**src/rtl/pulse_meas_pkg.sv**
```systemverilog
// Shared types and constants for the pulse pattern decoder.
// FSM encodings, default clock/tick rates and a width helper.
package pulse_meas_pkg;

   typedef enum logic [1:0] {
      IDLE = 2'd0,
      HIGH = 2'd1,
      LOW  = 2'd2
   } state_t;

   localparam int unsigned CLK_HZ_DEF  = 100_000_000;
   localparam int unsigned TICK_HZ_DEF = 1000;

   function automatic int unsigned bits_for(input int unsigned n);
      return (n > 1) ? $clog2(n) : 1;
   endfunction

endpackage

```
**src/rtl/input_debouncer.sv**
```systemverilog
// Two-flop synchroniser plus tick-based debouncer.
// A level change is accepted after DEBOUNCE_TICKS differing ticks.
module input_debouncer
   import pulse_meas_pkg::*;
#(
   parameter int unsigned DEBOUNCE_TICKS = 4
) (
   input  logic clk,
   input  logic rst_n,
   input  logic tick,
   input  logic raw,
   output logic level
);

   localparam int unsigned DEB_W = bits_for(DEBOUNCE_TICKS + 1);
   localparam logic [DEB_W-1:0] DEB_MAX = DEB_W'(DEBOUNCE_TICKS - 1);

   logic [1:0]       sync_q;
   logic             sync;
   logic [DEB_W-1:0] deb_cnt;

   assign sync = sync_q[1];

   always_ff @(posedge clk or negedge rst_n) begin
      if (!rst_n) begin
         sync_q <= '0;
      end else begin
         sync_q <= {sync_q[0], raw};
      end
   end

   // Both edges see the same delay, so phase durations are preserved.
   always_ff @(posedge clk or negedge rst_n) begin
      if (!rst_n) begin
         deb_cnt <= '0;
         level   <= 1'b0;
      end else if (tick) begin
         if (sync != level) begin
            if (deb_cnt == DEB_MAX) begin
               level   <= ~level;
               deb_cnt <= '0;
            end else begin
               deb_cnt <= deb_cnt + 1'b1;
            end
         end else begin
            deb_cnt <= '0;
         end
      end
   end

endmodule

```
**src/rtl/pulse_pattern_decoder.sv**
```systemverilog
// Measures high/low phase durations of a debounced input in ticks.
// Define PULSE_PERIOD_OUT_EN to add the registered period_ticks output.
module pulse_pattern_decoder
   import pulse_meas_pkg::*;
#(
   parameter int unsigned CLK_HZ         = CLK_HZ_DEF,
   parameter int unsigned TICK_HZ        = TICK_HZ_DEF,
   parameter int unsigned DEBOUNCE_TICKS = 4,
   parameter int unsigned CNT_W          = 16
) (
   input  logic             CLK100MHZ,
   input  logic             CPU_RESETN,
   input  logic             sig_in,
   output logic             tick_out,
   output logic             sig_level,
   output logic [CNT_W-1:0] on_ticks,
   output logic [CNT_W-1:0] off_ticks,
   output logic             sat,
`ifdef PULSE_PERIOD_OUT_EN
   output logic [CNT_W:0]   period_ticks,
`endif
   output logic             meas_valid
);

   localparam int unsigned DIV   = CLK_HZ / TICK_HZ;
   localparam int unsigned DIV_W = bits_for(DIV);
   localparam logic [DIV_W-1:0] DIV_MAX = DIV_W'(DIV - 1);
   localparam logic [CNT_W-1:0] CNT_MAX = '1;

   logic [DIV_W-1:0] div_cnt;
   logic             tick;
   logic             lvl_d;
   logic             rise;
   logic             fall;

   state_t           state;
   state_t           state_nx;

   logic             clr_lo;
   logic             clr_hv;
   logic             ld_hold;
   logic             clr_hi;
   logic             pub;

   logic [CNT_W-1:0] hi_cnt;
   logic             hi_sat;
   logic [CNT_W-1:0] lo_cnt;
   logic             lo_sat;
   logic [CNT_W-1:0] hold_cnt;
   logic             hold_sat;
   logic             hi_valid;

   assign tick = (div_cnt == DIV_MAX);

   always_ff @(posedge CLK100MHZ or negedge CPU_RESETN) begin
      if (!CPU_RESETN) begin
         div_cnt  <= '0;
         tick_out <= 1'b0;
      end else begin
         div_cnt  <= tick ? '0 : div_cnt + 1'b1;
         tick_out <= tick;
      end
   end

   input_debouncer #(
      .DEBOUNCE_TICKS(DEBOUNCE_TICKS)
   ) u_deb (
      .clk  (CLK100MHZ),
      .rst_n(CPU_RESETN),
      .tick (tick),
      .raw  (sig_in),
      .level(sig_level)
   );

   always_ff @(posedge CLK100MHZ or negedge CPU_RESETN) begin
      if (!CPU_RESETN) begin
         lvl_d <= 1'b0;
      end else begin
         lvl_d <= sig_level;
      end
   end

   assign rise = sig_level & ~lvl_d;
   assign fall = ~sig_level & lvl_d;

   always_ff @(posedge CLK100MHZ or negedge CPU_RESETN) begin
      if (!CPU_RESETN) begin
         state <= IDLE;
      end else begin
         state <= state_nx;
      end
   end

   always_comb begin
      state_nx = state;
      unique case (state)
         IDLE:    if (fall) state_nx = LOW;
         HIGH:    if (fall) state_nx = LOW;
         LOW:     if (rise) state_nx = HIGH;
         default: state_nx = IDLE;
      endcase
   end

   // A rise seen from IDLE may be a reset artefact, so it is ignored.
   always_comb begin
      clr_lo  = 1'b0;
      clr_hv  = 1'b0;
      ld_hold = 1'b0;
      clr_hi  = 1'b0;
      pub     = 1'b0;
      unique case (state)
         IDLE: begin
            clr_lo = fall;
            clr_hv = fall;
         end
         HIGH: begin
            ld_hold = fall;
            clr_lo  = fall;
         end
         LOW: begin
            clr_hi = rise;
            pub    = rise & hi_valid;
         end
         default: ;
      endcase
   end

   always_ff @(posedge CLK100MHZ or negedge CPU_RESETN) begin
      if (!CPU_RESETN) begin
         hi_cnt <= '0;
         hi_sat <= 1'b0;
      end else if (clr_hi) begin
         hi_cnt <= '0;
         hi_sat <= 1'b0;
      end else if (tick && state == HIGH && sig_level) begin
         if (hi_cnt == CNT_MAX) begin
            hi_sat <= 1'b1;
         end else begin
            hi_cnt <= hi_cnt + 1'b1;
         end
      end
   end

   always_ff @(posedge CLK100MHZ or negedge CPU_RESETN) begin
      if (!CPU_RESETN) begin
         lo_cnt <= '0;
         lo_sat <= 1'b0;
      end else if (clr_lo) begin
         lo_cnt <= '0;
         lo_sat <= 1'b0;
      end else if (tick && state == LOW && !sig_level) begin
         if (lo_cnt == CNT_MAX) begin
            lo_sat <= 1'b1;
         end else begin
            lo_cnt <= lo_cnt + 1'b1;
         end
      end
   end

   always_ff @(posedge CLK100MHZ or negedge CPU_RESETN) begin
      if (!CPU_RESETN) begin
         hold_cnt <= '0;
         hold_sat <= 1'b0;
         hi_valid <= 1'b0;
      end else if (ld_hold) begin
         hold_cnt <= hi_cnt;
         hold_sat <= hi_sat;
         hi_valid <= 1'b1;
      end else if (clr_hv) begin
         hi_valid <= 1'b0;
      end
   end

   always_ff @(posedge CLK100MHZ or negedge CPU_RESETN) begin
      if (!CPU_RESETN) begin
         on_ticks   <= '0;
         off_ticks  <= '0;
         sat        <= 1'b0;
         meas_valid <= 1'b0;
      end else begin
         meas_valid <= pub;
         if (pub) begin
            on_ticks  <= hold_cnt;
            off_ticks <= lo_cnt;
            sat       <= hold_sat | lo_sat;
         end
      end
   end

`ifdef PULSE_PERIOD_OUT_EN
   always_ff @(posedge CLK100MHZ or negedge CPU_RESETN) begin
      if (!CPU_RESETN) begin
         period_ticks <= '0;
      end else if (pub) begin
         period_ticks <= {1'b0, hold_cnt} + {1'b0, lo_cnt};
      end
   end
`endif

endmodule

```
**config.mk**
```make
export PLATFORM = ihp-sg13g2
export DESIGN_NAME = pulse_pattern_decoder
export DESIGN_NICKNAME = d
export VERILOG_FILES = /design/src/rtl/pulse_meas_pkg.sv /design/src/rtl/input_debouncer.sv /design/src/rtl/pulse_pattern_decoder.sv
export SDC_FILE = /design/constraint.sdc
export NUM_CORES = 1
export LEC_CHECK = 0
export BUFFER_PORTS_ARGS = -buffer_cell sg13g2_buf_2
export CAP_MARGIN = 30
export CELL_PAD_IN_SITES_DETAIL_PLACEMENT = 1
export CELL_PAD_IN_SITES_GLOBAL_PLACEMENT = 1
export CORE_MARGIN = 20
export CORE_UTILIZATION = 45
export CTS_CLUSTER_DIAMETER = 30
export CTS_CLUSTER_SIZE = 7
export DETAILED_ROUTE_END_ITERATION = 8
export PLACE_DENSITY_LB_ADDON = 0.1
export SLEW_MARGIN = 20
export SYNTH_ARGS = -nofsm -noshare
export SYNTH_HDL_FRONTEND = slang
export SYNTH_SLANG_ARGS = --single-unit
```
**constraint.sdc**
```tcl
create_clock -name CLK100MHZ -period 1.7 [get_ports CLK100MHZ]
set_input_delay 0.17 -clock CLK100MHZ [delete_from_list [all_inputs] [get_ports CLK100MHZ]]
set_output_delay 0.17 -clock CLK100MHZ [all_outputs]
set_load 0.01 [all_outputs]
```
==> flow_metrics.tcl, run 1 <==
set metrics [dict create \
    htreeDepth 5 \
    multi_input_area_mm2 0.00310 \
    cts_tree "built" \
    combPwrFrac_pct 0.6 \
    setup_violations 0 \
    cts_buffers 49 \
    clkTransAtPathRegs_ns 0.02 \
    routed-via-count 3361 \
    crit_type "register to register" \
    violations "max-fanout violations" \
    routedWlPerCell_um 27.7 \
    num_rows 36 \
    max-clock-path-buffers 3 \
    fmax_mhz 653 \
    p_switching_w 0.00114 \
    die_w_um 181 \
    ir_drop_uv 5400 \
    crit_arrival_ns 1.77 \
    critical_path_required_ns 1.94 \
    diodes 0 \
    post-cts-setup-buffer-count 0 \
    hpwl_um 10400 \
    synthTopCellsByArea "dfrbpq_1 (62%), mux2_1 (9.8%), xor2_1 (2.4%), nand4_1 (2.3%), nor2_1 (2.3%)" \
    relSlewSlack_pct 87.5 \
    critPathMaxFanout 7 \
    synth_nets 413 \
    routed_wl_um 15000 \
    worstSetupEndpointType "register" \
    grt_antenna_before_repair 0 \
    area_growth_pct 23.7 \
    nNetsFinal 530 \
    sequentialPowerShare_pct 47.6 \
    track_usage_pct 6.27 \
    rsz0062_at_grt "false" \
    p_leak_nw 544 \
    avgSynthCellArea_um2 21.7 \
    p_per_area_mw_per_mm2 687 \
    die_height_um 181 \
    status "complete, but fails checks" \
    yosysTopAreaCell "dfrbpq_1" \
    drc 0 \
    seqCellArea_mm2 0.00554 \
    intPower_w 0.00641 \
    synthCells 410 \
    ys_seq_elements 113 \
    slew_viol_final 0 \
    grt_max_degree 17 \
    maxCapViolCount 0 \
    drv_fanout 1 \
    synth_top_cell_area_share_pct 62.3 \
    die-area_mm2 0.0326 \
    cts_resized 0 \
    viasPerCell 6.22 \
    drt_iter0_markers 122 \
    taps 0 \
    fin_crit_sh_pct 90.1 \
    start_util_pct 46.6 \
    ys_types 32 \
    clock_latency_ns 0.36 \
    ioPinCount 39 \
    cp-start-kind "register" \
    swShare_pct 15.1 \
    drtPass1Iterations 4 \
    worst_pin_slew_ns 0.314 \
    cts-root-buf "buf_8" \
    fillers 1110 \
    drive_gt1_share_pct 18.3 \
    ys_warn_count 1 \
    overflow 0 \
    io_buffers 38 \
    tns_ns 0 \
    finalHoldViolCount 0 \
    clock-sinks 113 \
    synthesis.area_mm2 0.00889 \
    grt_pass1_vias 3699 \
    fin_crit_ns 1.53 \
    ctsHoldBuffers 1 \
    globalplace.congestion 0.497 \
    clock_skew_ns 0.00603 \
    grt_pass1_wl_um 23900 \
    ys_seq_area_share_pct 62.3 \
    coreArea_mm2 0.0191 \
    hold_path.class "primary input to asynchronous set/reset pin" \
    antenna_left 0 \
    p_clk_share_pct 51.8 \
    holdWs_ns 0.0592 \
]
## layer usage
metal | GRT usage [%] | routed length (µm) | vias to the layer above
Metal3 | 10.2 | 6850 | 13
Metal5 | 0 | 0 | -
Metal4 | 0 | 41 | 0
Metal1 | - | - | 1768
Metal2 | 15.4 | 8090 | 1580
## cells by family (layout without fill, tap and decap cells)
group / after synthesis / count (layout) / synth area share [%]
buf+inv: 31 / 161 / 2.84
mux: 48 / 48 / 9.80
simple gates: 154 / 154 / 16.8
xor+xnor: 28 / 28 / 4.57
flops: 113 / 113 / 62.3
compound gates: 36 / 36 / 3.78
## layout make-up
type | instances | share of cell area, %
clock buffers | 49 | 13.7
clock inverters | 15 | 0.743
flip-flops and latches | 113 | 50.4
repair buffers | 82 | 6.14
multi-input cells | 266 | 28.2
inverters | 15 | 0.858
## metrics by stage
stage / cell area [µm²] / setup slack (ns) / power (W) / util, % / cells
final: 11000 / 0.168 / 0.00755 / 57.6 / 540
after global routing: 11000 / 0.0411 / 0.00773 / 57.6 / 540
after CTS: 11000 / 0.130 / 0.00758 / 57.6 / 540
after detailed placement: 9390 / 0.161 / 0.00367 / 49.2 / 475
after global placement: 9390 / 0.204 / 0.00367 / 49.2 / 475
after floorplan: 8890 / 0.423 / 0.00362 / - / 410
## critical path, stage by stage (launching register included)
cell,delay (ns)
dfrbpq_1,0.24
and4_1,0.20
nand2_1,0.12
or3_1,0.31
inv_8,0.06
buf_1,0.13
buf_1,0.17
nand4_1,0.14
nand2_1,0.06
## registers in the layout, indices dropped and copies added (netlist names), 2 cells and up
| signal | flops |
|---|---|
| div_cnt | 17 |
| hi_cnt | 16 |
| hold_cnt | 16 |
| lo_cnt | 16 |
| off_ticks | 16 |
| on_ticks | 16 |
| state | 2 |
| u_deb.deb_cnt | 3 |
| u_deb.sync_q | 2 |
## power by group through the flow
stage	Clock [W]	Combinational (W)	Sequential, W
after floorplan	0	0.00000146	0.00362
after global placement	0	0.0000462	0.00362
after detailed placement	0	0.0000471	0.00362
after CTS	0.00394	0.0000488	0.00359
after global routing	0.00408	0.0000528	0.00359
final	0.00391	0.0000469	0.00359
## cells in the mapped netlist
library cell  instances
nor4_2                4
and3_1                4
nor3_1                9
nor2b_1               7
xnor2_1              13
nor2_2                1
or3_1                 5
o21ai_1              21
inv_1                14
xor2_1               15
and4_1                8
nand3b_1              2
mux2_1               48
a21oi_2               1
nor2_1               28
dfrbpq_1            113
buf_4                 2
a21o_1                1
nor4_1                2
and4_2                1
buf_8                 1
inv_8                 1
and2_2                1
and2_1               10
nor2b_2               2
a21oi_1              13
nand3_1              21
nand2_1              26
nand2b_1              4
nand4_1              19
buf_2                 6
buf_1                 7
## path summary, 6_finish.rpt
| check | depth (start not counted) | endpoint | start | slack (ns) |
|---|---|---|---|---|
| max in group asynchronous | 3 | off_ticks[11] | CPU_RESETN | 1.11 |
| worst min register to register | 0 | u_deb.sync_q[1] | u_deb.sync_q[0] | 0.20 |
| worst min-delay path | 1 | on_ticks[6] | CPU_RESETN | 0.06 |
| min in group CLK100MHZ | 0 | u_deb.sync_q[1] | u_deb.sync_q[0] | 0.20 |
| worst max register to register | 8 | u_deb.deb_cnt[1] | div_cnt[0] | 0.17 |
| worst max-delay path | 8 | u_deb.deb_cnt[1] | div_cnt[0] | 0.17 |
## layout by cell type (no fill, tap or decap), types with 5 or more instances in the layout
cell type  netlist  final
dfrbpq_1       113    113
mux2_1          48     48
buf_1            7     42
buf_2            6     39
buf_8            1     33
inv_1           14     29
nor2_1          28     28
nand2_1         26     26
nand3_1         21     21
o21ai_1         21     21
nand4_1         19     19
buf_16           0     16
xor2_1          15     15
xnor2_1         13     13
a21oi_1         13     13
and2_1          10     10
nor3_1           9      9
and4_1           8      8
nor2b_1          7      7
or3_1            5      5
No activity file was read; power rests on OpenSTA's default activity.
==> run 2: changes to the inputs <==
Settings changed: CTS_BUF_LIST set to sg13g2_buf_16.
==> run 2 against run 1 <==
  * The flow still finishes with violations (max-fanout violations)
  * First-iteration DRC count is 4.9% higher
  * Flip-flop and latch count stayed put
  * Clock power is 41% higher
  * Non-clock buffer count stayed put
  * Clock skew is 0.00081 ns higher
  * Worst hold slack better by 0.087 ns
  * Routed wire length is 5.1% higher
  * Via count is 0.33% higher
  * Worst setup slack worse by 0.016 ns
  * Maximum frequency is 1.0% lower
  * Sequential power hardly changed
==> flow_metrics.tcl, run 2 (same netlist as run 1, synthesis figures left out) <==
set metrics [dict create \
    nNetsFinal 530 \
    clock_skew_ns 0.00684 \
    worstPathCellList "nor2b_2 > nand4_1 > or3_1 > inv_8 > buf_1 > buf_1 > nand4_1 > nand2_1" \
    clkTransAtPathRegs_ns 0.02 \
    seqCellArea_mm2 0.00554 \
    clock_latency_ns 0.28 \
    die_height_um 181 \
    die_w_um 181 \
    crit_path_top_delay_cell "or3_1" \
    grt_max_degree 17 \
    globalplace.congestion 0.497 \
    grt_pass1_wl_um 25400 \
    routed-wl-metal3_um 6880 \
    crit_type "register to register" \
    drive_gt1_share_pct 18.3 \
    routed_wl_um 15700 \
    hold_path.class "primary input to asynchronous set/reset pin" \
    routedWlPerCell_um 29.2 \
    clock-sinks 113 \
    critical_path_required_ns 1.86 \
    status "complete, but fails checks" \
    p_total_w 0.00918 \
    wl_metal2_um 8800 \
    fin_crit_ns 1.55 \
    fin_crit_sh_pct 91.1 \
    taps 0 \
    relSlewSlack_pct 86.7 \
    diodes 0 \
    grt_pass1_vias 3736 \
    final_common_cell "dfrbpq_1" \
    crit_arrival_ns 1.70 \
    rsz0062_at_grt "false" \
    ioPinCount 39 \
    io_buffers 38 \
    largest_reg_flops 17 \
    area_growth_pct 31.7 \
    max-clock-path-buffers 3 \
    maxCapViolCount 0 \
    coreArea_mm2 0.0191 \
    die-area_mm2 0.0326 \
    final_cell_area_mm2 0.0117 \
    layout_common_cells "dfrbpq_1 (113), buf_16 (49), mux2_1 (48)" \
    overflow 0 \
    cts_tree "built" \
    p_per_area_mw_per_mm2 784 \
    worst_pin_slew_ns 0.333 \
    grt_antenna_before_repair 0 \
    fillers 1052 \
    worstSetupEndpointType "register" \
    cts_buffers 49 \
    hpwl_um 10400 \
    htreeDepth 5 \
    tns_ns 0 \
    holdWs_ns 0.146 \
    cts-root-buf "buf_16" \
    wl_metal4_um 59 \
    slew_viol_final 0 \
    drc 0 \
    regMostFlops "div_cnt" \
    ir_drop_uv 13500 \
    setup_slack_ns 0.152 \
    critPathMaxFanout 7 \
    critical-path-max-stage-delay_ns 0.33 \
    antenna_left 0 \
    post-cts-setup-buffer-count 0 \
    setup_violations 0 \
    fmax_mhz 646 \
    placed_area_mm2 0.00939 \
    violations "max-fanout violations" \
    track_usage_pct 6.71 \
    drtPass1Iterations 4 \
    path_buf_inv 3 \
    finalHoldViolCount 0 \
    p_leak_nw 522 \
    start_util_pct 46.6 \
    dp_slack_ns 0.161 \
    routed-via-count 3372 \
    cpLargestDelayFamily "simple AND/OR/NAND/NOR gates" \
    drt_iter0_markers 128 \
    viasPerCell 6.24 \
    drv_fanout 1 \
    r2r_setup_slack_ns 0.15 \
    num_rows 36 \
    cp-start-kind "register" \
    multi_input_area_mm2 0.00310 \
]
==> run 2: final timing paths <==
check | end | startpoint | cells past startpoint
max in group asynchronous | tick_out | CPU_RESETN | 3
min in group CLK100MHZ | u_deb.sync_q[1] | u_deb.sync_q[0] | 0
hold reg to reg | u_deb.sync_q[1] | u_deb.sync_q[0] | 0
setup reg to reg | u_deb.deb_cnt[1] | div_cnt[7] | 8
hold / removal | on_ticks[6] | CPU_RESETN | 1
setup / recovery | u_deb.deb_cnt[1] | div_cnt[7] | 8
==> run 2: repair_timing <==
action / 4_1_cts / 5_1_grt
endpoints found under the hold margin: 1 / 0
gates resized for setup: 0 / 0
hold buffers: 1 / 0
==> run 2: layout make-up <==
| cell class | instances | area share [%] |
|---|---|---|
| inverter | 15 | 0.806 |
| clock buffer | 49 | 19.0 |
| clock inverter | 15 | 0.697 |
| multi-input combinational | 266 | 26.5 |
| timing repair buffer | 82 | 5.76 |
| sequential | 113 | 47.3 |
==> run 2: metal layers <==
layer,vias up,global-route usage (%),part of all wire [%]
Metal2,1585,17.1,56
Metal4,0,0,0.37
Metal5,-,0,0
Metal3,12,10.5,44
Metal1,1775,-,-
==> run 2: through the flow <==
step	util (%)	std cells
finish	61.4	540
global route	61.4	540
CTS	61.4	540
detailed placement	49.2	475
global placement	49.2	475
floorplan	-	410
==> run 2: power breakdown <==
group / switching (W) / internal, W
Combinational: 0.0000375 / 0.00000995
Sequential: 0.000000700 / 0.00360
Clock: 0.00134 / 0.00419
==> run 3: changes to the inputs <==
Settings changed: CTS_BUF_LIST sg13g2_buf_16 to sg13g2_buf_4.
==> run 3 against run 2 <==
  * The flow still finishes with violations (max-fanout violations)
  * Total power is 40% lower
  * Sequential share of layout area up 7.0 points
  * Clock power is 67% lower
  * First-iteration DRC count shrank 16%
  * Worst setup slack got worse by 0.030 ns
  * Sequential power barely moved
  * Critical endpoint unchanged
  * Global-route usage decreased by 0.52 points
  * Register-to-register slack worse by 0.03 ns
  * Routed wire length fell by 6.6%
==> flow_metrics.tcl, run 3 (same netlist as run 1, synthesis figures left out) <==
set metrics [dict create \
    critPathMaxFanout 7 \
    diodes 0 \
    routedWlPerCell_um 27.2 \
    path_buf_inv 3 \
    critical-path-max-stage-delay_ns 0.33 \
    cts_buffers 49 \
    use_metal4_pct 0 \
    crit_cells 8 \
    violations "max-fanout violations" \
    start_util_pct 46.6 \
    viasPerCell 6.22 \
    p_per_area_mw_per_mm2 537 \
    antenna_left 0 \
    ir_drop_uv 3580 \
    ioPinCount 39 \
    grt-busiest-layer "Metal2" \
    p_switching_w 0.000813 \
    routed-wl-metal3_um 6770 \
    layout_common_cells "dfrbpq_1 (113), buf_4 (49), mux2_1 (48)" \
    grt_max_degree 17 \
    clock_latency_ns 0.38 \
    hold_path.class "primary input to asynchronous set/reset pin" \
    worstPathCellList "nor2b_2 > nand4_1 > or3_1 > inv_8 > buf_1 > buf_1 > nand4_1 > nand2_1" \
    wl_metal2_um 7860 \
    max-clock-path-buffers 3 \
    setup_slack_ns 0.122 \
    maxCapViolCount 0 \
    area_growth_pct 14.7 \
    die_w_um 181 \
    p_clk_share_pct 33.8 \
    crit_type "register to register" \
    post-cts-setup-buffer-count 0 \
    status "complete, but fails checks" \
    coreArea_mm2 0.0191 \
    clock_skew_ns 0.0114 \
    relSlewSlack_pct 87.3 \
    cts_tree "built" \
    grt_pass1_wl_um 23600 \
    worstSetupEndpointType "register" \
    grtUsagemetal3_pct 10.1 \
    htreeDepth 5 \
    final_common_cell "dfrbpq_1" \
    rsz0062_at_grt "false" \
    crit_path_top_delay_cell "or3_1" \
    hpwl_um 10400 \
    tns_ns 0 \
    grt_pass1_vias 3665 \
    num_rows 36 \
    crit_arrival_ns 1.83 \
    cp-start-kind "register" \
    dp_slack_ns 0.161 \
    overflow 0 \
    sequentialPowerShare_pct 65.4 \
    combPwrFrac_pct 0.9 \
    routed-via-count 3361 \
    grt_antenna_before_repair 0 \
    drive_gt1_share_pct 18.3 \
    fin_crit_sh_pct 92.8 \
    nNetsFinal 530 \
    setup_violations 0 \
    clock-sinks 113 \
    drt_iter0_markers 108 \
    wl_metal4_um 74 \
    io_buffers 38 \
    p_leak_nw 564 \
    p_total_w 0.00548 \
    grt_use_metal2_pct 15.2 \
    swShare_pct 14.8 \
    fmax_mhz 634 \
    cpLargestDelayFamily "simple AND/OR/NAND/NOR gates" \
    fin_crit_ns 1.58 \
    regMostFlops "div_cnt" \
    die_height_um 181 \
    track_usage_pct 6.18 \
    drtPass1Iterations 4 \
    taps 0 \
    holdWs_ns 0.0470 \
    clkTransAtPathRegs_ns 0.04 \
    die-area_mm2 0.0326 \
    drv_fanout 1 \
    slew_viol_final 0 \
    largest_reg_flops 17 \
    intPower_w 0.00467 \
    cts-root-buf "buf_4" \
    critical_path_required_ns 1.95 \
    worst_pin_slew_ns 0.319 \
    drc 0 \
    finalHoldViolCount 0 \
    rr_worst_depth 8 \
    globalplace.congestion 0.497 \
    routed_wl_um 14700 \
]
[run 3: cell count changes in the layout (fill, tap and decap cells not counted)]
| cell | change |
|---|---|
| buf_4 | +49 |
| buf_16 | -49 |
[run 3: final timing paths]
path / start / slack, ns / endpoint
setup reg to reg: div_cnt[7] / 0.12 / u_deb.deb_cnt[1]
hold / removal: CPU_RESETN / 0.05 / on_ticks[6]
max in group asynchronous: CPU_RESETN / 1.12 / off_ticks[11]
hold reg to reg: u_deb.sync_q[0] / 0.20 / u_deb.sync_q[1]
setup / recovery: div_cnt[7] / 0.12 / u_deb.deb_cnt[1]
min in group CLK100MHZ: u_deb.sync_q[0] / 0.20 / u_deb.sync_q[1]
[run 3: worst register-to-register path: cells and delay by family (launching register included)]
kind,cells,stage delay [ns]
AND/OR/NAND/NOR,5,0.88
buffers and inverters,3,0.37
flip-flops,1,0.22
[run 3: area by class of cell]
cell class	count	area [µm²]
Clock buffer	49	711
Multi-Input combinational cell	266	3100
Sequential cell	113	5540
Fill cell	1175	8870
Inverter	15	94.3
Timing Repair Buffer	82	675
Clock inverter	15	81.6
[run 3: power groups by stage]
stage / registers (W) / logic [W] / clock network, W
global route: 0.00358 / 0.0000527 / 0.00202
floorplan: 0.00362 / 0.00000146 / 0
detailed placement: 0.00362 / 0.0000471 / 0
global placement: 0.00362 / 0.0000462 / 0
CTS: 0.00358 / 0.0000487 / 0.00188
finish: 0.00358 / 0.0000470 / 0.00185
[run 3: layer usage]
metal | part of all wire (%) | vias up
Metal3 | 46 | 16
Metal5 | 0 | -
Metal4 | 0.50 | 0
Metal2 | 53 | 1574
Metal1 | - | 1771
[run 3: stage by stage]
step           std cells  util, %  area, µm²
2_1_floorplan        410        -       8890
3_3_place_gp         475     49.2       9390
3_5_place_dp         475     49.2       9390
4_1_cts              540     53.5      10200
5_1_grt              540     53.5      10200
6_report             540     53.5      10200
[run 3: timing repair]
action / 4_1_cts / 5_1_grt
hold buffers: 1 / 0
gates resized for setup: 0 / 0
hold endpoints to repair: 1 / 0
